<file path="src/rtl/us_trig_gen.sv">
// Ultrasonic ranger sequencer: fires a trig pulse, times the echo window and
// paces trigger-to-trigger spacing at PERIOD_US cycles of clk_1m.
module us_trig_gen #(
    parameter int unsigned TRIG_US     = 10,
    parameter int unsigned PERIOD_US   = 60000,
    parameter int unsigned WAIT_US     = 1000,
    parameter int unsigned ECHO_MAX_US = 38000
) (
    input  logic clk_1m,
    input  logic rst,
    input  logic en,
    input  logic start,
    input  logic echo,
    output logic trig,
    output logic busy,
    output logic cycle_done,
    output logic timeout
);

    localparam int unsigned PW    = $clog2(PERIOD_US) + 1;
    localparam int unsigned SMAX0 = (TRIG_US > WAIT_US) ? TRIG_US : WAIT_US;
    localparam int unsigned SMAX  = (SMAX0 > ECHO_MAX_US) ? SMAX0 : ECHO_MAX_US;
    localparam int unsigned SW    = $clog2(SMAX) + 1;

    localparam logic [PW-1:0] PCNT_LAST = PW'(PERIOD_US - 1);
    localparam logic [SW-1:0] TRIG_LAST = SW'(TRIG_US - 1);
    localparam logic [SW-1:0] WAIT_LAST = SW'(WAIT_US - 1);
    localparam logic [SW-1:0] ECHO_LAST = SW'(ECHO_MAX_US - 1);

    typedef enum logic [2:0] {
        StIdle,
        StTrig,
        StWaitEcho,
        StEchoHigh,
        StHoldoff
    } state_e;

    state_e        state_q, state_d;
    logic [PW-1:0] pcnt_q, pcnt_d;
    logic [SW-1:0] scnt_q, scnt_d;
    logic          fail_q, fail_d;
    logic          done_d;
    logic          trig_q, cycle_done_q, timeout_q;

    logic echo_m, echo_s, echo_d;
    logic rise, fall;

    // Two-flop synchroniser plus one delay stage for edge detection.
    always_ff @(posedge clk_1m or negedge rst) begin
        if (!rst) begin
            echo_m <= 1'b0;
            echo_s <= 1'b0;
            echo_d <= 1'b0;
        end else begin
            echo_m <= echo;
            echo_s <= echo_m;
            echo_d <= echo_s;
        end
    end

    assign rise = echo_s & ~echo_d;
    assign fall = ~echo_s & echo_d;

    always_comb begin
        state_d = state_q;
        scnt_d  = scnt_q + SW'(1);
        pcnt_d  = (pcnt_q == PCNT_LAST) ? pcnt_q : pcnt_q + PW'(1);
        fail_d  = fail_q;
        done_d  = 1'b0;

        unique case (state_q)
            StIdle: begin
                scnt_d = '0;
                pcnt_d = '0;
                if (en || start) begin
                    state_d = StTrig;
                end
            end

            StTrig: begin
                if (scnt_q == TRIG_LAST) begin
                    state_d = StWaitEcho;
                    scnt_d  = '0;
                end
            end

            // A rise seen on the last allowed cycle still wins over the timeout.
            StWaitEcho: begin
                if (rise) begin
                    state_d = StEchoHigh;
                    scnt_d  = '0;
                end else if (scnt_q == WAIT_LAST) begin
                    state_d = StHoldoff;
                    fail_d  = 1'b1;
                    done_d  = 1'b1;
                end
            end

            StEchoHigh: begin
                if (fall) begin
                    state_d = StHoldoff;
                    fail_d  = 1'b0;
                    done_d  = 1'b1;
                end else if (scnt_q == ECHO_LAST) begin
                    state_d = StHoldoff;
                    fail_d  = 1'b1;
                    done_d  = 1'b1;
                end
            end

            // cycle_done_q marks the entry cycle, which must not exit even if saturated.
            StHoldoff: begin
                scnt_d = '0;
                if (!cycle_done_q && (pcnt_q == PCNT_LAST)) begin
                    if (en) begin
                        state_d = StTrig;
                        pcnt_d  = '0;
                    end else begin
                        state_d = StIdle;
                    end
                end
            end

            default: begin
                state_d = StIdle;
                scnt_d  = '0;
                pcnt_d  = '0;
            end
        endcase
    end

    always_ff @(posedge clk_1m or negedge rst) begin
        if (!rst) begin
            state_q      <= StIdle;
            pcnt_q       <= '0;
            scnt_q       <= '0;
            fail_q       <= 1'b0;
            trig_q       <= 1'b0;
            cycle_done_q <= 1'b0;
            timeout_q    <= 1'b0;
        end else begin
            state_q      <= state_d;
            pcnt_q       <= pcnt_d;
            scnt_q       <= scnt_d;
            fail_q       <= fail_d;
            trig_q       <= (state_d == StTrig);
            cycle_done_q <= done_d;
            timeout_q    <= done_d & fail_d;
        end
    end

    assign trig       = trig_q;
    assign cycle_done = cycle_done_q;
    assign timeout    = timeout_q;
    assign busy       = (state_q != StIdle);

endmodule

</file>
<file path="config.mk">
export PLATFORM = ihp-sg13g2
export DESIGN_NAME = us_trig_gen
export DESIGN_NICKNAME = d
export VERILOG_FILES = /design/src/rtl/us_trig_gen.sv
export SDC_FILE = /design/constraint.sdc
export NUM_CORES = 1
export LEC_CHECK = 0
export BUFFER_PORTS_ARGS = -buffer_cell sg13g2_buf_2
export CORE_MARGIN = 20
export CORE_UTILIZATION = 40
export CTS_BUF_LIST = sg13g2_buf_16
export DETAILED_ROUTE_END_ITERATION = 6
export HOLD_SLACK_MARGIN = 0.08
export PLACE_DENSITY = 0.67
export SYNTH_ARGS = -nofsm -noshare
export SYNTH_HDL_FRONTEND = slang
export SYNTH_SLANG_ARGS = --single-unit
</file>
<file path="constraint.sdc">
create_clock -name clk_1m -period 3.6 [get_ports clk_1m]
set_clock_uncertainty 0.2 [all_clocks]
set_input_delay 0.54 -clock clk_1m [delete_from_list [all_inputs] [get_ports clk_1m]]
set_output_delay 0.54 -clock clk_1m [all_outputs]
set_load 0.01 [all_outputs]
</file>
# Yosys cells after proc, flatten, opt, wreduce, memory -nomap -nowiden
# Cells that the tools add are included.
[classes]
n_addsub = 2
eq_ne = 9
muxes = 26
n_bitwise = 5
n_reduce_logical = 6
[op_table]
columns = ["cell", "count"]
rows = [
  ["17-bit 2-to-1 mux", 5],
  ["17-bit one-hot mux with 3 select lines", 1],
  ["17-bit by 1-bit adder with 17-bit output, second input constant", 2],
  ["17-bit by 16-bit equality test with 1-bit output, second input constant", 2],
  ["17-bit one-hot mux with 2 select lines", 1],
  ["3-bit 2-to-1 mux", 7],
  ["17-bit by 10-bit equality test with 1-bit output, second input constant", 1],
  ["17-bit by 4-bit equality test with 1-bit output, second input constant", 1],
  ["3-bit one-hot mux with 5 select lines", 1],
  ["1-bit 2-to-1 mux", 9],
  ["3-bit by 1-bit equality test with 1-bit output, second input constant", 2],
  ["3-bit by 2-bit equality test with 1-bit output, second input constant", 2],
  ["1-bit one-hot mux with 2 select lines", 2],
  ["1-bit AND", 3],
  ["3-bit equality test, second input constant", 1],
  ["3-bit zero test", 1],
  ["3-bit nonzero test", 1],
  ["3-bit OR reduction", 1],
  ["1-bit NOT", 2],
  ["1-bit logical AND", 1],
  ["1-bit zero test", 1],
  ["1-bit logical OR", 1],
]
[word_totals]
register_bits = 44

# Depth between registers and ports, before layout
# Gate-level depths: netlist of run 1.
[depth]
depth_word = 5
depth_mapped = 7

# Worst setup path before layout of run 1
# No wires, ideal clock.
[synth_timing]
path_type = "register to register"
startpoint = "register pcnt_q[0]"
endpoint = "register pcnt_q[13]"
setup_ps = 128
arrival_time_ps = 977
required_time_ps = 3272
path_slack_ps = 2295
stages_incl_launch_ff = 8
path_buffers = 2
cell_sequence = "dfrbpq_1 and4_1 buf_4 nand2_2 or4_1 or2_1 buf_4 o21ai_1"
[synth_via]
elab_chain_len = 5
elab_cells_between_ends = 7
classes_between = "add/sub: 1; eq/ne: 1; mux: 4; reduce/logical: 1"
[synth_lines]
columns = ["item", "line_no", "rtl"]
rows = [
  ["from (decl)", "39", "logic [PW-1:0] pcnt_q, pcnt_d;"],
  ["from (signal assigned)", "143", "pcnt_q <= pcnt_d;"],
  ["17-bit by 1-bit adder with 17-bit output or 17-bit by 16-bit equality test with 1-bit output (tied branches)", "67, 114", ""],
  ["17-bit 2-to-1 mux", "67", "pcnt_d = (pcnt_q == PCNT_LAST) ? pcnt_q : pcnt_q + PW'(1);"],
  ["17-bit 2-to-1 mux", "115", "if (en) begin"],
  ["17-bit 2-to-1 mux", "114", "if (!cycle_done_q && (pcnt_q == PCNT_LAST)) begin"],
  ["17-bit one-hot mux with 2 select lines *", "71", "unique case (state_q)"],
  ["named net pcnt_d[13]", "39", ""],
]
# Mark *: on every way through the listed nets, which the timed path passes. The rest lies on a longest branch.

# Worst setup path after layout of run 1
[layout_timing]
startpoint = "register pcnt_q[1]"
endpoint = "register pcnt_q[4]"
# Same word-level chain as after synthesis.

==> reports/results.ini, run 1 <==
[synth]
syn_nets=237
ys.flop_type=dfrbpq_1
yosys-top-cells-area=dfrbpq_1 52%, xor2_1 5.7%, nor2_1 5.5%
netlist_area_um2=4070
synth_top_area_frac=0.518
ys_ff_latch=43
seq_area_frac_synth=0.518
yosysTopAreaCell=dfrbpq_1
synth.distinct_cells=32
yosysMostFrequentCell=dfrbpq_1
yosys-top-cells-count=43 x dfrbpq_1, 31 x nor2_1, 16 x xor2_1
syn_inst=232
avgSynthCellArea_um2=17.5
yosysWarnings=1

[timing]
max_slew_margin=0.870
setup_viol_count_final=0
fin_crit_sh=0.444
maxSlewViolCount=0
fmax_mhz=625
finalHoldViolations=0
hold_ws_ns=0.125
setup_tns_ns=0
finalCriticalPeriod_ns=1.60
rsz0062_at_grt=false
worstMarginPinSlew_ns=0.325
drv_fanout=0

[critical_path]
critPathKind=flop to flop
arrival_ns=1.45
start_kind=flop
cp_max_fo=8
crit_required_ns=3.45
r2r_cells=6
worst_setup_path_end_kind=flop

[layout]
multiInputGateArea_um2=1880
antenna_cells=0
synthToLayoutAreaGrowth_pct=13.6
fillers=553
seqCellArea_um2=2110
drive_above_1_share=0.103
nNetsFinal=263
finalInstanceArea_um2=4620

[pwr]
leakagePower_nw=328
p_per_area_nw_per_um2=318
irDropWorstVdd_v=0.00276

[detailed_routing]
first_pass_iters=4
post_drt_wl_per_cell_um=23.2
routed_via_density=6.49
wirelength_mm=6.06
drt-metal2-wl_mm=3.17
drc=0
drtIter0Drc=115
wl_metal4_um=95
vias=1694
dr_wl_metal3_mm=2.80
drt.antenna.violating_nets=0

[floorplan]
die_h_um=141
core_area_um2=9480
placementRows=25
taps=0
die_area_um2=19800
io_pins=9
initial_core_util=0.429
die_w_um=141

[clock_network]
h-tree-depth=3
numCtsBuffers=9
clk_pin_slew_ns=0.02
clock_sinks=43
insertion_delay_ns=0.16
ctsHoldBuffers=2
cts_buffer_depth=2
cts_tree=built
post-cts-setup-buffers=0
cts_root_buffer=buf_16
cts_resized=0

[grt]
grt_pass1_vias=1801
metal4_usage=0
antenna_found_initial=0
grt_pass1_wl_mm=10.3
grt_use_total=0.0466
grt_max_degree=9
grt_overflow=0
use_metal3=0.0749
grt.busiest_layer=Metal2
metal2_usage=0.117

[job]
cap_violations=0

[min_path]
min_path_cells=1
hold_class=flop to flop

[placement]
dpl.hpwl_mm=4.41
portBuffers=8
placed_cell_area_um2=4150
gp_congestion=0.482

[outcome]
status=completed

==> cell families (layout without fill, tap and decap cells) <==
kind of cell	after synthesis	after routing	synth area share
simple gates	127	127	0.300
mux	1	1	0.00446
xor+xnor	29	29	0.103
buf+inv	10	39	0.0214
flops	43	43	0.518
compound gates	22	22	0.0526
==> flip-flops by register name, summed over array words and instances (netlist names) <==
name,count
pcnt_q,17
scnt_q,17
state_q,3
cycle_done,1
echo_d,1
echo_m,1
echo_s,1
timeout,1
trig,1
==> critical path: stages, from the launching register on <==
cell	delay, ns
dfrbpq_1	0.22
and4_1	0.27
nand4_1	0.14
o21ai_1	0.27
buf_1	0.21
nor3_1	0.07
or2_1	0.10
==> per-stage QoR <==
step | total power [mW] | setup WS (ns) | utilization | cells
2_1_floorplan | 0.891 | 2.30 | - | 232
3_3_place_gp | 0.942 | 1.87 | 0.438 | 245
3_5_place_dp | 0.949 | 1.83 | 0.438 | 245
4_1_cts | 1.48 | 2.00 | 0.488 | 261
5_1_grt | 1.52 | 1.85 | 0.488 | 261
6_report | 1.47 | 2.00 | 0.488 | 261
==> path summary, 6_finish.rpt <==
path / from / end / slack (ns)
setup / recovery: pcnt_q[1] / pcnt_q[4] / 2.00
hold / removal: scnt_q[0] / scnt_q[0] / 0.13
setup reg to reg: pcnt_q[1] / pcnt_q[4] / 2.00
hold reg to reg: scnt_q[0] / scnt_q[0] / 0.13
max in group asynchronous: rst / scnt_q[2] / 2.03
min in group asynchronous: rst / pcnt_q[10] / 0.43
==> where the power goes <==
part | internal (mW) | total [mW] | switching, mW
registers | 0.730 | 0.772 | 0.0420
logic | 0.0753 | 0.175 | 0.0994
clock network | 0.367 | 0.521 | 0.154
==> area by class of cell <==
type | instances | share of cell area
Multi-Input combinational cell | 179 | 0.406
Timing Repair Buffer | 20 | 0.0385
Clock buffer | 9 | 0.0883
Sequential cell | 43 | 0.456
Inverter | 5 | 0.00589
Clock inverter | 5 | 0.00589
==> cells in the final DEF, fill, tap and decap left out <==
| master | count |
|---|---|
| dfrbpq_1 | 43 |
| nor2_1 | 31 |
| xor2_1 | 16 |
| nand2_1 | 14 |
| xnor2_1 | 13 |
| nand4_1 | 12 |
| nand3_1 | 12 |
| inv_1 | 10 |
| o21ai_1 | 10 |
| buf_1 | 10 |
| buf_16 | 9 |
| or2_1 | 8 |
| a21oi_1 | 8 |
| buf_2 | 8 |
| and2_1 | 7 |
| nand2b_1 | 7 |
| nor2b_1 | 5 |
| and4_1 | 5 |
| nor2_2 | 4 |
| and3_1 | 4 |
| nor3_1 | 4 |
| or3_1 | 3 |
| nor4_2 | 3 |
| or4_1 | 3 |
| nor4_1 | 2 |
| a22oi_1 | 2 |
| dlygate4sd3_1 | 2 |
| nand2_2 | 1 |
| nand3b_1 | 1 |
| mux2_1 | 1 |
| a21oi_2 | 1 |
| nor3_2 | 1 |
| a221oi_1 | 1 |
==> metal layers <==
layer / share of wire / up-vias
Metal4: 0.016 / 0
Metal3: 0.46 / 21
Metal2: 0.52 / 781
Metal5: 0 / -
Metal1: - / 892
(Power assumes the default switching activity.)
==> run 2: changes to the inputs <==
clock period = 1.65 ns   (was 3.6 ns; I/O delays follow)
==> run 2 against run 1 <==
Worst setup slack got worse by 1.9 ns. Design area grew 0.71%. Via count shrank 1.4%. Cell count grew 0.77%. Sequential power rose by 120%. Worst hold slack got worse by 0.0050 ns. Count of clock-buffer cells in the layout unchanged. Utilization increased by 0.34 points. Die area is the same. Sequential share of layout area shrank 0.32 points. Sequential cell count is the same. Global-route usage fell by 0.28 points. Largest cell class unchanged. Largest power group unchanged. Highest routed layer unchanged.
==> reports/results.ini, run 2 (synthesized netlist as in run 1, its figures left out) <==
[critical_path]
critPathKind=flop to flop
r2r-start=pcnt_q[0]
crit_required_ns=1.48  ; -1.97 ns
arrival_ns=1.37  ; -0.08 ns
worstSetupStartpoint=pcnt_q[0]
cp_max_fo=8  ; unchanged
worst_setup_path_end_kind=flop
r2r_cells=6  ; unchanged
start_kind=flop
r2r-end=pcnt_q[16]
regToRegSetupSlack_ns=0.12  ; -1.88 ns

[clock_network]
cts_buffer_depth=2  ; unchanged
clk_pin_slew_ns=0.02  ; about the same
cts_root_buffer=buf_16
numCtsBuffers=9  ; unchanged
h-tree-depth=3  ; unchanged
cts_tree=built
post-cts-setup-buffers=0  ; unchanged
insertion_delay_ns=0.16  ; about the same
clock_sinks=43  ; unchanged

[floorplan]
core_area_um2=9480  ; unchanged
die_h_um=141  ; unchanged
placementRows=25  ; unchanged
initial_core_util=0.429  ; unchanged
die_area_um2=19800  ; unchanged
io_pins=9  ; unchanged
taps=0  ; unchanged
die_w_um=141  ; unchanged

[detailed_routing]
dr_wl_metal3_mm=2.83  ; +1.1%
routed_via_density=6.35  ; -2.2%
vias=1670  ; -1.4%
drtIter0Drc=73  ; -37%
drc=0  ; unchanged
first_pass_iters=4  ; unchanged
wirelength_mm=5.89  ; -2.7%
drt-metal2-wl_mm=3.04  ; -4.0%
wl_metal4_um=24  ; -75%
post_drt_wl_per_cell_um=22.4  ; -3.5%
drt.antenna.violating_nets=0  ; unchanged

[min_path]
hold_class=flop to flop
min_path_cells=1  ; unchanged
worstHoldEndpoint=scnt_q[0]
worstHoldStart=scnt_q[0]

[layout]
synthToLayoutAreaGrowth_pct=14.4
seqCellArea_um2=2110  ; unchanged
drive_above_1_share=0.122  ; +0.0182
antenna_cells=0  ; unchanged
mostFrequentLayoutCell=dfrbpq_1
layout_common_cells=43 x dfrbpq_1, 31 x nor2_1, 16 x xor2_1
multiInputGateArea_um2=1880  ; unchanged
nNetsFinal=265  ; +0.76%
fillers=527  ; -4.7%
top_regs=pcnt_q: 17 flops, scnt_q: 17 flops, state_q: 3 flops

[pwr]
irDropWorstVdd_v=0.00633  ; +130%
p_per_area_nw_per_um2=685  ; +120%
leakagePower_nw=330  ; +0.63%

[placement]
pre_cts_slack_ns=0.143  ; -1.69 ns
dpl.hpwl_mm=4.23  ; -4.0%
gp_congestion=0.479  ; -0.48%
portBuffers=8  ; unchanged

[timing]
worstMarginPinSlew_ns=0.286  ; -0.0390 ns
setup_tns_ns=0  ; unchanged
rsz0062_at_grt=false
fin_crit_sh=0.929  ; +0.485
finalCriticalPeriod_ns=1.53  ; -0.0655 ns
max_slew_margin=0.886  ; +0.0156
maxSlewViolCount=0  ; unchanged
finalHoldViolations=0  ; unchanged
drv_fanout=0  ; unchanged
setup_viol_count_final=0  ; unchanged
setup_ws_ns=0.117  ; -1.88 ns
fmax_mhz=652  ; +4.3%

[grt]
grt_overflow=0  ; unchanged
grt_use_total=0.0438  ; -0.00282
antenna_found_initial=0  ; unchanged
grt_pass1_wl_mm=9.55  ; -7.1%
grt_pass1_vias=1711  ; -5.0%
grt_max_degree=9  ; unchanged

[outcome]
status=completed

[job]
cap_violations=0  ; unchanged

-- run 2: timing repair --
action,4_1_cts,5_1_grt
endpoints found under the hold margin,3,0
resized for setup,0,0
hold buffers,3,0
-- run 2: power breakdown --
| part | internal (mW) | switching [mW] |
|---|---|---|
| Combinational | 0.169 | 0.207 |
| Sequential | 1.59 | 0.0895 |
| Clock | 0.800 | 0.332 |
-- run 2: final cells by class --
class,instances,area share
Clock buffer,9,0.0877
Clock inverter,5,0.00585
Inverter,5,0.00585
Multi-Input combinational cell,179,0.403
Sequential cell,43,0.452
Timing Repair Buffer,22,0.0452
-- run 2: layer usage --
layer   part of all wire  up-vias  GRT usage
Metal1                 -      895          -
Metal2              0.52      769      0.100
Metal3              0.48        6     0.0776
Metal4            0.0041        0          0
Metal5                 0        -          0
-- run 2: worst max-delay path, stage by stage (launching register included) --
cell and delay [ns]:
dfrbpq_1 0.22, and4_1 0.27, and2_1 0.22, buf_1 0.13, nand4_1 0.16, xor2_1 0.14, nor2_1 0.06
-- run 2: how the worst max path moves through the flow --
stage	end	slack, ns	depth (start not counted)
floorplan	pcnt_q[13]	0.35	7
global placement	pcnt_q[16]	0.20	6
detailed placement	pcnt_q[16]	0.14	6
CTS	pcnt_q[16]	0.11	6
global route	pcnt_q[16]	0.04	6
finish	pcnt_q[16]	0.12	6
-- run 2: per-stage QoR --
step                hold WS [ns]  utilization  total power [mW]  instance area, µm²  cells
detailed placement       -0.0155        0.440              2.07                4170    246
finish                     0.120        0.491              3.19                4660    263
global route               0.127        0.491              3.30                4660    263
floorplan                -0.0164            -              1.94                4070    232
CTS                        0.120        0.491              3.21                4660    263
global placement         -0.0162        0.440              2.06                4170    246
==> run 3: changes to the inputs <==
clock period = 1.8 ns   (was 1.65 ns; I/O delays follow)
==> run 3 against run 2 <==
Combinational power down 9.0%. Wire length increased by 1.3%. Count of clock-buffer cells in the layout unchanged. Worst setup slack better by 0.085 ns. Non-clock buffer count fell by 1. Critical path type unchanged. Largest power group unchanged.
==> reports/results.ini, run 3 (synthesized netlist as in run 1, its figures left out) <==
[outcome]
status=completed

[clock_network]
ctsHoldBuffers=3  ; unchanged
cts_resized=0  ; unchanged
h-tree-depth=3  ; unchanged
cts_buffer_depth=2  ; unchanged
numCtsBuffers=9  ; unchanged
clock_sinks=43  ; unchanged
cts_root_buffer=buf_16
cts_tree=built
insertion_delay_ns=0.16  ; about the same
post-cts-setup-buffers=0  ; unchanged
clk_pin_slew_ns=0.02  ; about the same

[pwr]
swShare=0.197  ; -0.000232
p_sw_mw=0.575  ; -8.6%
irDropWorstVdd_v=0.00646  ; +2.2%
report.power.total_mw=2.92  ; -8.5%
leakagePower_nw=327  ; -0.82%
p_clk_frac=0.355  ; about the same
p_int_mw=2.35  ; -8.4%
seqPwrFrac=0.528  ; about the same
combPwrFrac=0.117  ; about the same
p_per_area_nw_per_um2=629  ; -8.2%

[timing]
maxSlewViolCount=0  ; unchanged
setup_viol_count_final=0  ; unchanged
finalCriticalPeriod_ns=1.60  ; +0.0646 ns
drv_fanout=0  ; unchanged
max_slew_margin=0.864  ; -0.0216
rsz0062_at_grt=false
hold_ws_ns=0.119  ; -0.00119 ns
fmax_mhz=626  ; -4.0%
worstMarginPinSlew_ns=0.340  ; +0.0542 ns
fin_crit_sh=0.888  ; -0.0416
setup_tns_ns=0  ; unchanged
finalHoldViolations=0  ; unchanged

[placement]
gp_congestion=0.483  ; +0.73%
portBuffers=8  ; unchanged
dpl.hpwl_mm=4.38  ; +3.5%

[critical_path]
path_cells=and4_1 -> nand4_1 -> o21ai_1 -> buf_1 -> nor3_1 -> or2_1
arrival_ns=1.44  ; +0.07 ns
start_kind=flop
r2r_cells=6  ; unchanged
worst_path_largest_cell_delay_ns=0.27  ; about the same
critPathKind=flop to flop
cpMaxStageDelayCell=and4_1
cp_max_fo=8  ; unchanged
crit_required_ns=1.64  ; +0.16 ns
worst_setup_path_end_kind=flop

[floorplan]
placementRows=25  ; unchanged
die_h_um=141  ; unchanged
taps=0  ; unchanged
die_area_um2=19800  ; unchanged
core_area_um2=9480  ; unchanged
die_w_um=141  ; unchanged
io_pins=9  ; unchanged
initial_core_util=0.429  ; unchanged

[min_path]
hold_class=flop to flop
min_path_cells=1  ; unchanged

[detailed_routing]
dr_wl_metal3_mm=2.79  ; -1.3%
routed_via_density=6.42  ; +1.2%
vias=1683  ; +0.78%
drt.antenna.violating_nets=0  ; unchanged
post_drt_wl_per_cell_um=22.8  ; +1.7%
drtIter0Drc=77  ; +5.5%
wl_metal4_um=38  ; +58%
first_pass_iters=4  ; unchanged
drt-metal2-wl_mm=3.14  ; +3.4%
wirelength_mm=5.97  ; +1.3%
drc=0  ; unchanged

[grt]
grt_pass1_vias=1774  ; +3.7%
grt_overflow=0  ; unchanged
grt_pass1_wl_mm=10.0  ; +5.2%
grt_use_total=0.0455  ; +0.00169
grt_max_degree=9  ; unchanged
antenna_found_initial=0  ; unchanged

[layout]
top_regs=pcnt_q: 17 flops, scnt_q: 17 flops, state_q: 3 flops
drive_above_1_share=0.111  ; -0.0110
seqCellArea_um2=2110  ; unchanged
nNetsFinal=264  ; -0.38%
layout_common_cells=43 x dfrbpq_1, 31 x nor2_1, 16 x xor2_1
multiInputGateArea_um2=1880  ; unchanged
antenna_cells=0  ; unchanged
mostFrequentLayoutCell=dfrbpq_1
fillers=550  ; +4.4%
synthToLayoutAreaGrowth_pct=14.1

[job]
cap_violations=0  ; unchanged

==> run 3: changes by cell type in the layout (fill, tap and decap cells not counted) <==
cell   before  now
buf_2      13   10
buf_1       6    8
==> run 3: layer usage <==
metal	up-vias	share of wire	track usage
Metal3	8	0.47	0.0747
Metal5	-	0	0
Metal2	783	0.53	0.112
Metal1	892	-	-
Metal4	0	0.0064	0
==> run 3: worst paths after layout <==
| path | from | end | slack (ns) |
|---|---|---|---|
| setup / recovery | pcnt_q[0] | pcnt_q[4] | 0.20 |
| hold / removal | scnt_q[0] | scnt_q[0] | 0.12 |
| setup reg to reg | pcnt_q[0] | pcnt_q[4] | 0.20 |
| hold reg to reg | scnt_q[0] | scnt_q[0] | 0.12 |
| max in group asynchronous | rst | scnt_q[9] | 0.79 |
| min in group asynchronous | rst | pcnt_q[9] | 0.16 |
==> run 3: power by group through the flow <==
stage                     Combinational, mW  Clock [mW]  Sequential (mW)
final                                 0.342        1.04             1.54
after global routing                  0.386        1.09             1.56
after CTS                             0.345        1.05             1.54
after detailed placement              0.340           0             1.55
after global placement                0.335           0             1.55
after floorplan                       0.250           0             1.53
==> run 3: cell type report <==
class                   instances  share of cell area
inverters                       5             0.00586
clock buffers                   9              0.0879
multi-input cells             179               0.404
repair buffers                 21              0.0426
flip-flops and latches         43               0.454
clock inverters                 5             0.00586
==> run 3: per-stage QoR <==
stage | worst slack (ns) | util | std cells | cell area (µm²)
global route | 0.103 | 0.490 | 262 | 4640
finish | 0.202 | 0.490 | 262 | 4640
global placement | 0.277 | 0.439 | 245 | 4160
detailed placement | 0.236 | 0.439 | 245 | 4160
CTS | 0.205 | 0.490 | 262 | 4640
floorplan | 0.495 | - | 232 | 4070
==> run 3: worst max-delay path: cells and delay by family (launching register included) <==
family | cells | cell delay, ns
simple gates | 4 | 0.58
compound gates | 1 | 0.26
buf+inv | 1 | 0.20
flops | 1 | 0.23
